[src/rtl/xif_result_buffer.sv]
`default_nettype none
// ============================================================================
//  Module      : xif_result_buffer
//  Description : In-order result FIFO between the FPU result interface and
//                the core's XIF writeback port. Results whose instruction id
//                has been killed by the core are filtered out on entry.
//
//  Ports
//    ck, rst             clock; synchronous active-high reset
//    in_valid/in_ready   FPU result handshake (in_id, in_data, in_rd)
//    commit_valid        core commit/kill of commit_id (commit_kill = 1: kill)
//    out_valid/out_ready writeback handshake (out_id, out_data, out_rd)
//    count               number of stored entries
//    drop                high in the cycle an incoming result is discarded
//
//  Revision    : 1.0  initial release
// ============================================================================
module xif_result_buffer #(
    parameter int X_ID_WIDTH = 4,
    parameter int XLEN       = 32,
    parameter int DEPTH      = 4    // power of two, >= 2
) (
    input  wire logic                     ck,
    input  wire logic                     rst,
    input  wire logic                     in_valid,
    output logic                          in_ready,
    input  wire logic [X_ID_WIDTH-1:0]    in_id,
    input  wire logic [XLEN-1:0]          in_data,
    input  wire logic [4:0]               in_rd,
    input  wire logic                     commit_valid,
    input  wire logic [X_ID_WIDTH-1:0]    commit_id,
    input  wire logic                     commit_kill,
    output logic                          out_valid,
    input  wire logic                     out_ready,
    output logic [X_ID_WIDTH-1:0]         out_id,
    output logic [XLEN-1:0]               out_data,
    output logic [4:0]                    out_rd,
    output logic [$clog2(DEPTH):0]        count,
    output logic                          drop
);

    localparam int c_PTR_W = $clog2(DEPTH);
    localparam int c_CNT_W = c_PTR_W + 1;
    localparam int c_IDS   = 1 << X_ID_WIDTH;

    logic [XLEN-1:0]        r_data [DEPTH];
    logic [X_ID_WIDTH-1:0]  r_id   [DEPTH];
    logic [4:0]             r_rd   [DEPTH];
    logic [c_PTR_W-1:0]     r_wptr;
    logic [c_PTR_W-1:0]     r_rptr;
    logic [c_CNT_W-1:0]     r_count;
    logic [c_IDS-1:0]       r_kill;

    logic                   w_empty;
    logic                   w_in_hs;
    logic                   w_killed;
    logic                   w_push;
    logic                   w_pop;
    logic                   w_discard;

    // in_ready depends only on the registered count, so a pop in the same
    // cycle never frees a slot combinationally.
    assign in_ready  = (r_count < c_CNT_W'(DEPTH));
    assign w_empty   = (r_count == '0);
    assign out_valid = !w_empty;

    // Inputs presented during a reset cycle are ignored entirely.
    assign w_in_hs   = in_valid && in_ready && !rst;
    // A kill arriving in the same cycle as the result still discards it.
    assign w_killed  = r_kill[in_id]
                     || (commit_valid && commit_kill && (commit_id == in_id));
    assign w_push    = w_in_hs && !w_killed;
    assign w_discard = w_in_hs && w_killed;
    assign w_pop     = out_valid && out_ready && !rst;
    assign drop      = w_discard;

    assign out_id    = w_empty ? '0 : r_id[r_rptr];
    assign out_data  = w_empty ? '0 : r_data[r_rptr];
    assign out_rd    = w_empty ? '0 : r_rd[r_rptr];
    assign count     = r_count;

    // Storage needs no reset: outputs are masked to zero while empty.
    always_ff @(posedge ck) begin
        if (w_push) begin
            r_data[r_wptr] <= in_data;
            r_id[r_wptr]   <= in_id;
            r_rd[r_wptr]   <= in_rd;
        end
    end

    always_ff @(posedge ck) begin
        if (rst) begin
            r_wptr  <= '0;
            r_rptr  <= '0;
            r_count <= '0;
        end else begin
            if (w_push) begin
                r_wptr <= (r_wptr == c_PTR_W'(DEPTH - 1)) ? '0 : r_wptr + c_PTR_W'(1);
            end
            if (w_pop) begin
                r_rptr <= (r_rptr == c_PTR_W'(DEPTH - 1)) ? '0 : r_rptr + c_PTR_W'(1);
            end
            case ({w_push, w_pop})
                2'b10:   r_count <= r_count + c_CNT_W'(1);
                2'b01:   r_count <= r_count - c_CNT_W'(1);
                default: r_count <= r_count;
            endcase
        end
    end

    // The discard clear is written last so it wins when the same cycle's
    // commit kills the very id being discarded; a commit of any other id
    // still takes effect alongside it.
    always_ff @(posedge ck) begin
        if (rst) begin
            r_kill <= '0;
        end else begin
            if (commit_valid) begin
                r_kill[commit_id] <= commit_kill;
            end
            if (w_discard) begin
                r_kill[in_id] <= 1'b0;
            end
        end
    end

endmodule
`default_nettype wire

[config.mk]
export PLATFORM = ihp-sg13g2
export DESIGN_NAME = xif_result_buffer
export DESIGN_NICKNAME = d
export VERILOG_FILES = /design/src/rtl/xif_result_buffer.sv
export SDC_FILE = /design/constraint.sdc
export NUM_CORES = 1
export LEC_CHECK = 0
export BUFFER_PORTS_ARGS = -buffer_cell sg13g2_buf_2
export CORE_UTILIZATION = 63
export DETAILED_ROUTE_END_ITERATION = 12
export GPL_ROUTABILITY_DRIVEN = 0
export PLACE_DENSITY_LB_ADDON = 0.15
export SETUP_SLACK_MARGIN = 0.5
export SLEW_MARGIN = 10
export SYNTH_ARGS = -nofsm -noshare
export SYNTH_HDL_FRONTEND = slang
export SYNTH_SLANG_ARGS = --single-unit
[constraint.sdc]
create_clock -name ck -period 3.51 [get_ports ck]
set_clock_uncertainty 0.15 [all_clocks]
set_input_delay 0.5265 -clock ck [delete_from_list [all_inputs] [get_ports ck]]
set_output_delay 0.5265 -clock ck [all_outputs]
set_load 0.05 [all_outputs]
==> results of run 1 <==
[power by group through the flow]
stage | Combinational (mW) | Clock, mW | Sequential (mW)
final | 0.919 | 2.01 | 3.72
after global routing | 0.986 | 2.13 | 3.75
after CTS | 0.922 | 2.03 | 3.72
after detailed placement | 0.913 | 0 | 3.74
after global placement | 0.889 | 0 | 3.71
after floorplan | 0.739 | 0 | 3.66
[through the flow]
stage / hold WS, ns / setup WS (ns) / utilization (%) / std cells
after floorplan: 0.141 / 1.39 / - / 839
after global placement: 0.158 / 0.868 / 71.5 / 932
after detailed placement: 0.159 / 0.755 / 71.5 / 932
after CTS: 0.148 / 0.874 / 77.4 / 984
after global routing: 0.136 / 0.802 / 77.4 / 984
final: 0.165 / 0.904 / 77.4 / 984
[worst reg2reg max path, delay by kind of cell, from the launching register on]
| kind | cells | stage delay, ns |
|---|---|---|
| multiplexers | 2 | 0.35 |
| buffers and inverters | 2 | 0.49 |
| AND/OR/NAND/NOR | 4 | 0.81 |
| flip-flops | 1 | 0.19 |
[layout make-up]
type | instances | area share (%)
Inverter | 8 | 0.218
Timing Repair Buffer | 151 | 6.43
Sequential cell | 189 | 46.4
Clock inverter | 3 | 0.0819
Tie cell | 189 | 6.88
Multi-Input combinational cell | 395 | 32.4
Clock buffer | 49 | 7.54
[cell families (layout without fill, tap and decap cells)]
group                     after synthesis  after routing  share of synthesized area [%]
other                                   1            189                         0.0434
xor gates and xnor gates                5              5                          0.434
DFF                                   189            189                           55.4
muxes                                 214            214                           28.2
AOI/OAI and AO/OA                      37             37                           2.55
buffers and inverters                  66            211                           5.97
and+or+nand+nor                       139            139                           7.41
[cells in the mapped netlist]
cell type  count
nor4_2         1
a22oi_1        2
and3_2         1
a221oi_1      16
nand2_1       16
mux4_1        42
nor2_1        25
or3_1          1
and4_1         2
and3_1         1
nor2b_1        8
buf_8         16
tiehi          1
nand4_1        7
nand2b_1       6
o21ai_1       17
nor4_1         3
dfrbpq_1     189
inv_1          8
xnor2_1        3
or2_1          3
nor3_1         5
mux2_1       172
xor2_1         2
nand3_1       14
and2_1        46
buf_1         32
buf_16         7
buf_2          3
a21oi_1        2
[routing by layer]
layer / vias to the layer above / part of all wire [%] / routed length (µm)
Metal2: 2706 / 54 / 15600
Metal3: 138 / 43 / 12300
Metal4: 2 / 2.4 / 683
Metal1: 3034 / - / -
Metal5: - / 0.017 / 5
[state kept, by name, summed over array words and instances, names as in the netlist, named ones only]
signal and cells:
r_rptr 2, count 3, r_kill 16, r_rd 20
r_data 128, r_id 16, r_wptr 2
[path summary, 6_finish.rpt]
path	to	startpoint	slack [ns]	cells after the start
worst max-delay path	out_data[5]	flip-flop	0.90	5
worst min-delay path	r_data[3][20]$_DFFE_PP_	r_data[3][20]$_DFFE_PP_	0.16	1
worst max register to register	r_data[1][13]$_DFFE_PP_	r_kill[0]$_SDFF_PP0_	1.40	8
worst min register to register	r_data[3][20]$_DFFE_PP_	r_data[3][20]$_DFFE_PP_	0.16	1
==> results.md, run 1 <==
- Routed wire length: ~29 mm
- Reg power frac: 55.9%
- Critical path startpoint category: flip-flop
- Clock buffers created by TritonCTS: just under 50
- Number of max-cap violations: 0
- Metal4 Use GR: 0.0678%
- Worst-Skew Late Latency: ~0.37 ns
- Most Used Layer, Global Route: Metal2
- Aggregate global-route resource usage: between 9 and 10%
- Syn avg cell area: 25.7 µm²
- Final Max Slew Viols: 0
- Mapped Area: roughly 17000 µm²
- Area of the multi-input gates: 6460 µm²
- Status: complete, but fails checks
- FILL cells: about 960
- Vias per inst: 5.98
- Failing checks: max-fanout violations
- Max Fclk: approximately 380 MHz
- Final Net Count: 1034
- Pleak: ~520 nW
- RSZ-0062 raised after global routing: no
- Post-synthesis sequential area ratio: about 55%
- Share of layout cells above drive strength 1: about 16%
- Clock buffer depth: 3
- Rows: 42
- Total negative slack: 0 ns
- Slowest-stage cell, CP: dfrbpq_1
- Detail Route Antenna Nets: 0
- Commonest non-fill, non-tap cells in the layout: dfrbpq_1 (189), tiehi (189), mux2_1 (172)
- Post-CTS setup buffers: 0
- Die Width: ~200 µm
- Clock share of power: ~30%
- Clock sink count: ~190
- Synth top area cells: dfrbpq_1 (55%), mux2_1 (19%), mux4_1 (9.6%), and2_1 (2.5%), buf_8 (2.3%)
- Worst-path cell chain: buf_1 -> buf_2 -> mux4_1 -> and2_1 -> buf_2
- Chip height: ~200 µm
- Vias in the first global route: 6447
- Seq cells post-synth: ~190
- Via count: between 5000 and 6000
- WL/cell: approximately 29 µm
- Pwr Total: 6.65 mW
- DR pass1 iterations: 4
- CP peak stage delay: about 0.38 ns
- Count of different cell masters after synthesis: 30
- Synth top area share: 55.4%
- Pint: between 5 and 6 mW
- Diodes inserted: 0
- Post-layout min period: between 2 and 3 ns
- Initial antenna violation count: 0
- Worst path top cell family by delay: buffers and inverters
- IO buf count: 97
- Pwr Density: 333 nW/µm²
- CTS Hold Buffers Added: 0
- Yosys warns: 1
- GRT Metal2 Usage: 25.6%
- Clock-pin slew on the worst setup and hold paths: ~0.03 ns
- DRC errors left: 0
- Final Instance Area: 19900 µm²
- Post-DP HPWL: between 20 and 25 mm
- Max VDD drop: between 3 and 4 mV
- Gr ovfl total: 0
- Crit path kind: flip-flop to output port
- Root Buffer: buf_8
- Initial DRC count: slightly above 300
- Syn Inst Count: ~650
- Final setup viols: 0
- Largest net degree at the start of global routing: 17
- First-pass GRT wire length: ~45 mm
- Setup crit end kind: output port
- Post-CTS Resized: 0
- Placed cell area: 18400 µm²
- Sw Share: between 10% and 20%
- Metal3 usage: between 10% and 20%
- Final hold vios: 0
- Die ar.: about 39000 µm²
- H-tree levels: 5
- Post-synth top area cell: dfrbpq_1
- Initial Util: ~65%
- FF/Latch Area: just over 9000 µm²
- Net switching power: 1.25 mW
- WP buf/inv: 3
- Tcrit/Tclk final: 74.2%
- Logic gate share of total power: between 10% and 20%
- Critical Path AT: about 1.9 ns
- Most common cell type on the critical path: buf_2
- Area delta synth->final: 19.2%
- CTS tree: built
- Worst Tran Pin Value: between 0.4 and 0.5 ns
- Min-delay worst type: flip-flop to flip-flop
- Critical path fanouts, max: 8
- Tapcells: 0
- Required @ worst endpoint: around 2.8 ns
- Ports: just under 100
- Total core area: approximately 26000 µm²
- Slew HR: 82.8%
- Max-fanout violation count: 1
Note: power is estimated with default switching activity, not from simulation.
==> inputs of run 2 (changes only) <==
Settings changed: CORE_UTILIZATION 63 to 59.
Clock period 3.51 ns to 2.6 ns, I/O delays scaled along.
==> results.md, run 2 (synthesis results as in run 1) <==
- DRC errors left: 0 (unchanged)
- Root Buffer: buf_8 (unchanged)
- Most common cell after layout, fill and taps aside: tiehi
- Rows: 44 (was 42)
- Leading registers by flop count: r_data: 128 flops, r_rd: 20 flops (unchanged)
- FILL cells: 1158 (was 955)
- Worst Setup Slack, final: 0.613 ns (was 0.904 ns)
- Critical Path Sink: drop (was out_data[5])
- Biggest register: r_data (unchanged)
- Largest net degree at the start of global routing: 17 (unchanged)
- Vias per inst: 5.86 (was 5.98)
- Commonest non-fill, non-tap cells in the layout: tiehi (189), dfrbpq_1 (187), mux2_1 (172) (was dfrbpq_1 (189), tiehi (189), mux2_1 (172))
- Largest register FFs: 128 (unchanged)
- Chip height: 203 µm (was 198 µm)
- Max VDD drop: 9.46 mV (was 3.25 mV)
- Detail Route Antenna Nets: 0 (unchanged)
- WL/cell: 28.8 µm (was 29.0 µm)
- R2r startpoint: r_kill[13]$_SDFF_PP0_ (was r_kill[0]$_SDFF_PP0_)
- Die ar.: 41400 µm² (was 39200 µm²)
- Total negative slack: 0 ns (unchanged)
- Post-layout min period: 1.99 ns
- Share of layout cells above drive strength 1: 18.4% (was 15.7%)
- Critical Path AT: 1.45 ns (was 1.93 ns)
- Via count: 5831 (was 5880)
- Clock sink count: 189 (unchanged)
- Clock buffer depth: 3 (unchanged)
- Final cell count without fillers: 995 (was 984)
- Worst-Skew Late Latency: 0.38 ns (was 0.37 ns)
- Failing checks: max-fanout violations (unchanged)
- Gr ovfl total: 0 (unchanged)
- Routed wire length: 28.6 mm (about the same)
- Final hold vios: 0 (unchanged)
- Critical path fanouts, max: 8 (unchanged)
- Crit path kind: primary input to output port (was flip-flop to output port)
- Status: complete, but fails checks (unchanged)
- Pwr Total: 8.99 mW (was 6.65 mW)
- Worst Tran Pin Value: 0.536 ns (was 0.430 ns)
- First-pass GRT wire length: 45.1 mm (was 45.3 mm)
- Initial DRC count: 357 (was 308)
- R2R depth: 7 (was 8)
- Max-fanout violation count: 1 (unchanged)
- Number of max-cap violations: 0 (unchanged)
- Min-delay worst type: primary input to flip-flop (was flip-flop to flip-flop)
- CTS tree: built (unchanged)
- H-tree levels: 5 (unchanged)
- Diodes inserted: 0 (unchanged)
- Final Net Count: 1045 (was 1034)
- Hold Worst Slack: 0.0324 ns (was 0.165 ns)
- Setup crit end kind: output port (unchanged)
- Die Width: 203 µm (was 198 µm)
- Initial Util: 59.9% (was 64.9%)
- R2R Setup Slk: 0.79 ns (was 1.40 ns)
- Worst slack, placed: 0.286 ns (was 0.755 ns)
- Total core area: 27900 µm² (was 25800 µm²)
- Initial antenna violation count: 0 (unchanged)
- Pwr Density: 444 nW/µm² (was 333 nW/µm²)
- R2R Path End: r_rd[0][3]$_DFFE_PP_ (was r_data[1][13]$_DFFE_PP_)
- Tcrit/Tclk final: about three quarters
- Clock buffers created by TritonCTS: 49 (unchanged)
- DR pass1 iterations: 4 (unchanged)
- Inst Count DP: 940 (was 932)
- Required @ worst endpoint: 2.06 ns (was 2.83 ns)
- Final Max Slew Viols: 0 (unchanged)
- Slew HR: 78.6% (was 82.8%)
- Pleak: 629 nW (was 516 nW)
- Max Fclk: just over 500 MHz
- Final setup viols: 0 (unchanged)
- IO buf count: 97 (unchanged)
- Aggregate global-route resource usage: 9.42% (was 9.95%)
- Tapcells: 0 (unchanged)
- Vias in the first global route: 6446 (was 6447)
- Area delta synth->final: 21.1% (was 19.2%)
- Clock-pin slew on the worst setup and hold paths: 0.03 ns (about the same)
- Post-DP HPWL: 21.3 mm (was 21.6 mm)
- Critical path startpoint category: primary input (was flip-flop)
- RSZ-0062 raised after global routing: no (unchanged)
- Hold_sp: rst (was r_data[3][20]$_DFFE_PP_)
- Crit. Startpoint: in_id[0]
- Ports: 98 (unchanged)
==> run 2: power breakdown <==
part           internal, mW  switching (mW)  total, mW
Combinational         0.695           0.567       1.26
Sequential             4.78           0.226       5.01
Clock                  1.83           0.890       2.72
==> run 2: worst max-delay path, cell delays in order <==
cell    delay (ns)
buf_2         0.10
buf_1         0.17
mux2_1        0.20
nor3_1        0.14
nor4_2        0.08
nor3_1        0.12
nor2_1        0.09
buf_2         0.15
==> run 2: metal layers <==
| layer | global-route usage [%] | wire length, µm | vias to the layer above | share of wire, % |
|---|---|---|---|---|
| Metal5 | 0 | 0 | - | 0 |
| Metal4 | 0.118 | 713 | 0 | 2.5 |
| Metal3 | 14.4 | 12200 | 120 | 43 |
| Metal2 | 24.2 | 15700 | 2652 | 55 |
| Metal1 | - | - | 3059 | - |
==> run 2: how the worst min path moves through the flow <==
stage | end | slack (ns) | cells past startpoint
2_1_floorplan | r_kill[3]$_SDFF_PP0_ | 0.14 | 2
3_3_place_gp | r_data[1][12]$_DFFE_PP_ | 0.16 | 1
3_5_place_dp | r_id[2][1]$_DFFE_PP_ | 0.16 | 1
4_1_cts | count[2]$_SDFFE_PP0P_ | 0.02 | 2
5_1_grt | count[2]$_SDFFE_PP0P_ | 0.01 | 2
6_report | count[2]$_SDFFE_PP0P_ | 0.03 | 2
==> run 2: layout make-up <==
type,instances,area (µm²),area share (%)
inverters,8,43.5,0.215
repair buffers,162,1590,7.84
clock inverters,3,16.3,0.0806
flip-flops and latches,189,9260,45.7
multi-input cells,395,6470,31.9
tie cells,189,1370,6.77
clock buffers,49,1500,7.42
==> run 2: timing repair <==
item,CTS,global route
hold buffers,0,0
gates resized for setup,5,6
setup buffers,0,3
endpoints found under the setup margin,33,31
hold endpoints to repair,0,0
==> run 2: metrics by stage <==
step | area (µm²) | util (%)
floorplan | 18100 | -
global placement | 18700 | 66.8
detailed placement | 18700 | 66.8
CTS | 20200 | 72.3
global route | 20300 | 72.5
finish | 20300 | 72.5
==> inputs of run 3 (changes only) <==
Clock period 2.6 ns to 1.9 ns, I/O delays scaled along.
==> results.md, run 3 (synthesis results as in run 1) <==
- Worst slack, placed: -0.0350 ns (was 0.286 ns)
- Most common cell type on the critical path: buf_16
- Routed wire length: 33.5 mm (was 28.6 mm)
- Slowest-stage cell, CP: mux4_1 (was mux2_1)
- WP buf/inv: 3 (unchanged)
- Initial antenna violation count: 0 (unchanged)
- Rows: 44 (unchanged)
- Total core area: 27900 µm² (unchanged)
- Vias per inst: 5.88 (was 5.86)
- Root Buffer: buf_8 (unchanged)
- Final Net Count: 1144 (was 1045)
- Pwr Density: 551 nW/µm² (was 444 nW/µm²)
- Largest register FFs: 128 (unchanged)
- Die Width: 203 µm (unchanged)
- Chip height: 203 µm (unchanged)
- Min-delay worst type: primary input to flip-flop (unchanged)
- Worst Setup Slack, final: 0.192 ns (was 0.613 ns)
- IO buf count: 97 (unchanged)
- Tcrit/Tclk final: roughly nine tenths
- Tapcells: 0 (unchanged)
- Critical path fanouts, max: 7 (was 8)
- Clock sink count: 189 (unchanged)
- Total negative slack: 0 ns (unchanged)
- DRC errors left: 0 (unchanged)
- Initial DRC count: 320 (was 357)
- Diodes inserted: 0 (unchanged)
- Share of layout cells above drive strength 1: 23.5% (was 18.4%)
- Commonest non-fill, non-tap cells in the layout: tiehi (189), dfrbpq_1 (180), mux2_1 (172) (was tiehi (189), dfrbpq_1 (187), mux2_1 (172))
- Largest net degree at the start of global routing: 17 (unchanged)
- Aggregate global-route resource usage: 10.2% (was 9.42%)
- CTS tree: built (unchanged)
- Leading registers by flop count: r_data: 128 flops, r_rd: 20 flops (unchanged)
- Routed length on Metal4: 1.04 mm (was 713 µm)
- H-tree levels: 5 (unchanged)
- Worst path top cell family by delay: buffers and inverters (was simple AND/OR/NAND/NOR gates)
- RSZ-0062 raised after global routing: yes (was no)
- Final hold vios: 0 (unchanged)
- Max-fanout violation count: 1 (unchanged)
- Via count: 6438 (was 5831)
- Initial Util: 59.9% (unchanged)
- Biggest register: r_data (unchanged)
- Post-layout min period: around 1.7 ns
- Detail Route Antenna Nets: 0 (unchanged)
- Critical Path AT: 1.27 ns (was 1.45 ns)
- Slew HR: 87.0% (was 78.6%)
- Critical path startpoint category: flip-flop (was primary input)
- WL/cell: 30.6 µm (was 28.8 µm)
- Clock-pin slew on the worst setup and hold paths: 0.03 ns (about the same)
- Failing checks: max-fanout violations (unchanged)
- Worst-path cell chain: buf_16 -> buf_16 -> mux4_1 -> and2_1 -> buf_4 (was buf_2 -> buf_1 -> mux2_1 -> nor3_1 -> nor4_2 -> nor3_1 -> nor2_1 -> buf_2)
- Wire length on Metal3: 13.6 mm (was 12.2 mm)
- Final setup viols: 0 (unchanged)
- Pleak: 554 nW (was 629 nW)
- Clock buffer depth: 3 (unchanged)
- Status: complete, but fails checks (unchanged)
- Most common cell after layout, fill and taps aside: tiehi (unchanged)
- Worst Tran Pin Value: 0.325 ns (was 0.536 ns)
- Required @ worst endpoint: 1.46 ns (was 2.06 ns)
- Max VDD drop: 7.59 mV (was 9.46 mV)
- CP peak stage delay: 0.25 ns (was 0.20 ns)
- Worst-Skew Late Latency: 0.37 ns (was 0.38 ns)
- Setup crit end kind: output port (unchanged)
- Die ar.: 41400 µm² (unchanged)
- Metal2 WL: 18.8 mm (was 15.7 mm)
- DR pass1 iterations: 5 (was 4)
- Post-DP HPWL: 22.0 mm (was 21.3 mm)
- Ports: 98 (unchanged)
- Inst Count DP: 961 (was 940)
- FILL cells: 810 (was 1158)
- Number of max-cap violations: 0 (unchanged)
- Clock buffers created by TritonCTS: 49 (unchanged)
- Max Fclk: between 500 and 600 MHz
- Gr ovfl total: 0 (unchanged)
- Vias in the first global route: 6972 (was 6446)
- Crit path kind: flip-flop to output port (was primary input to output port)
- Final cell count without fillers: 1094 (was 995)
- First-pass GRT wire length: 49.2 mm (was 45.1 mm)
- Final Max Slew Viols: 0 (unchanged)
- Area delta synth->final: 40.1% (was 21.1%)
==> run 3: path summary, 6_finish.rpt <==
| check | startpoint | end | slack, ns | cells past startpoint |
|---|---|---|---|---|
| worst max-delay path | flip-flop | out_data[13] | 0.19 | 5 |
| worst min-delay path | out_ready | count[2]$_SDFFE_PP0P_ | 0.04 | 4 |
| worst max register to register | r_kill[4]$_SDFF_PP0_ | r_data[3][9]$_DFFE_PP_ | 0.20 | 10 |
| worst min register to register | r_data[3][20]$_DFFE_PP_ | r_data[3][20]$_DFFE_PP_ | 0.17 | 1 |
==> run 3: what timing repair did <==
action,in CTS,in global routing
setup endpoints to repair,220,225
hold buffers,39,0
resized for setup,126,62
setup buffers,30,12
pin swaps,16,15
endpoints found under the hold margin,150,0
==> run 3: final cells by class <==
cell class	instances	area, µm²	area share (%)
clock buffers	49	1500	6.42
clock inverters	3	16.3	0.0697
inverters	8	45.4	0.194
multi-input cells	395	6520	27.8
flip-flops and latches	189	9280	39.6
tie cells	189	1370	5.86
repair buffers	261	4690	20.0
==> run 3: per-layer routing <==
layer   track usage (%)  vias to the layer above  share of wire (%)
Metal1                -                     3272                  -
Metal2             26.4                     2998                 56
Metal3             15.5                      164                 41
Metal4            0.258                        4                3.1
Metal5                0                        -              0.021
==> run 3: per-stage QoR <==
step           instance area, µm²  util, %  hold slack, ns  power, mW
2_1_floorplan               18400        -           0.141       8.16
3_3_place_gp                19400     69.4           0.158       8.59
3_5_place_dp                19400     69.4           0.159       8.66
4_1_cts                     22800     81.6          0.0216       12.7
5_1_grt                     23400     83.8          0.0573       13.3
6_report                    23400     83.8          0.0403       12.9
==> run 3: where the power goes <==
part / switching [mW] / internal [mW]
clock: 1.24 / 2.50
combinational: 0.909 / 1.38
sequential: 0.332 / 6.54
==> run 3: worst reg2reg max path: stages (launching register included) <==
cell	delay [ns]
dfrbpq_1	0.18
mux2_1	0.12
nand3_1	0.05
nand4_1	0.14
buf_1	0.11
nor4_2	0.14
buf_2	0.14
and3_2	0.18
buf_8	0.12
buf_16	0.09
mux2_1	0.17
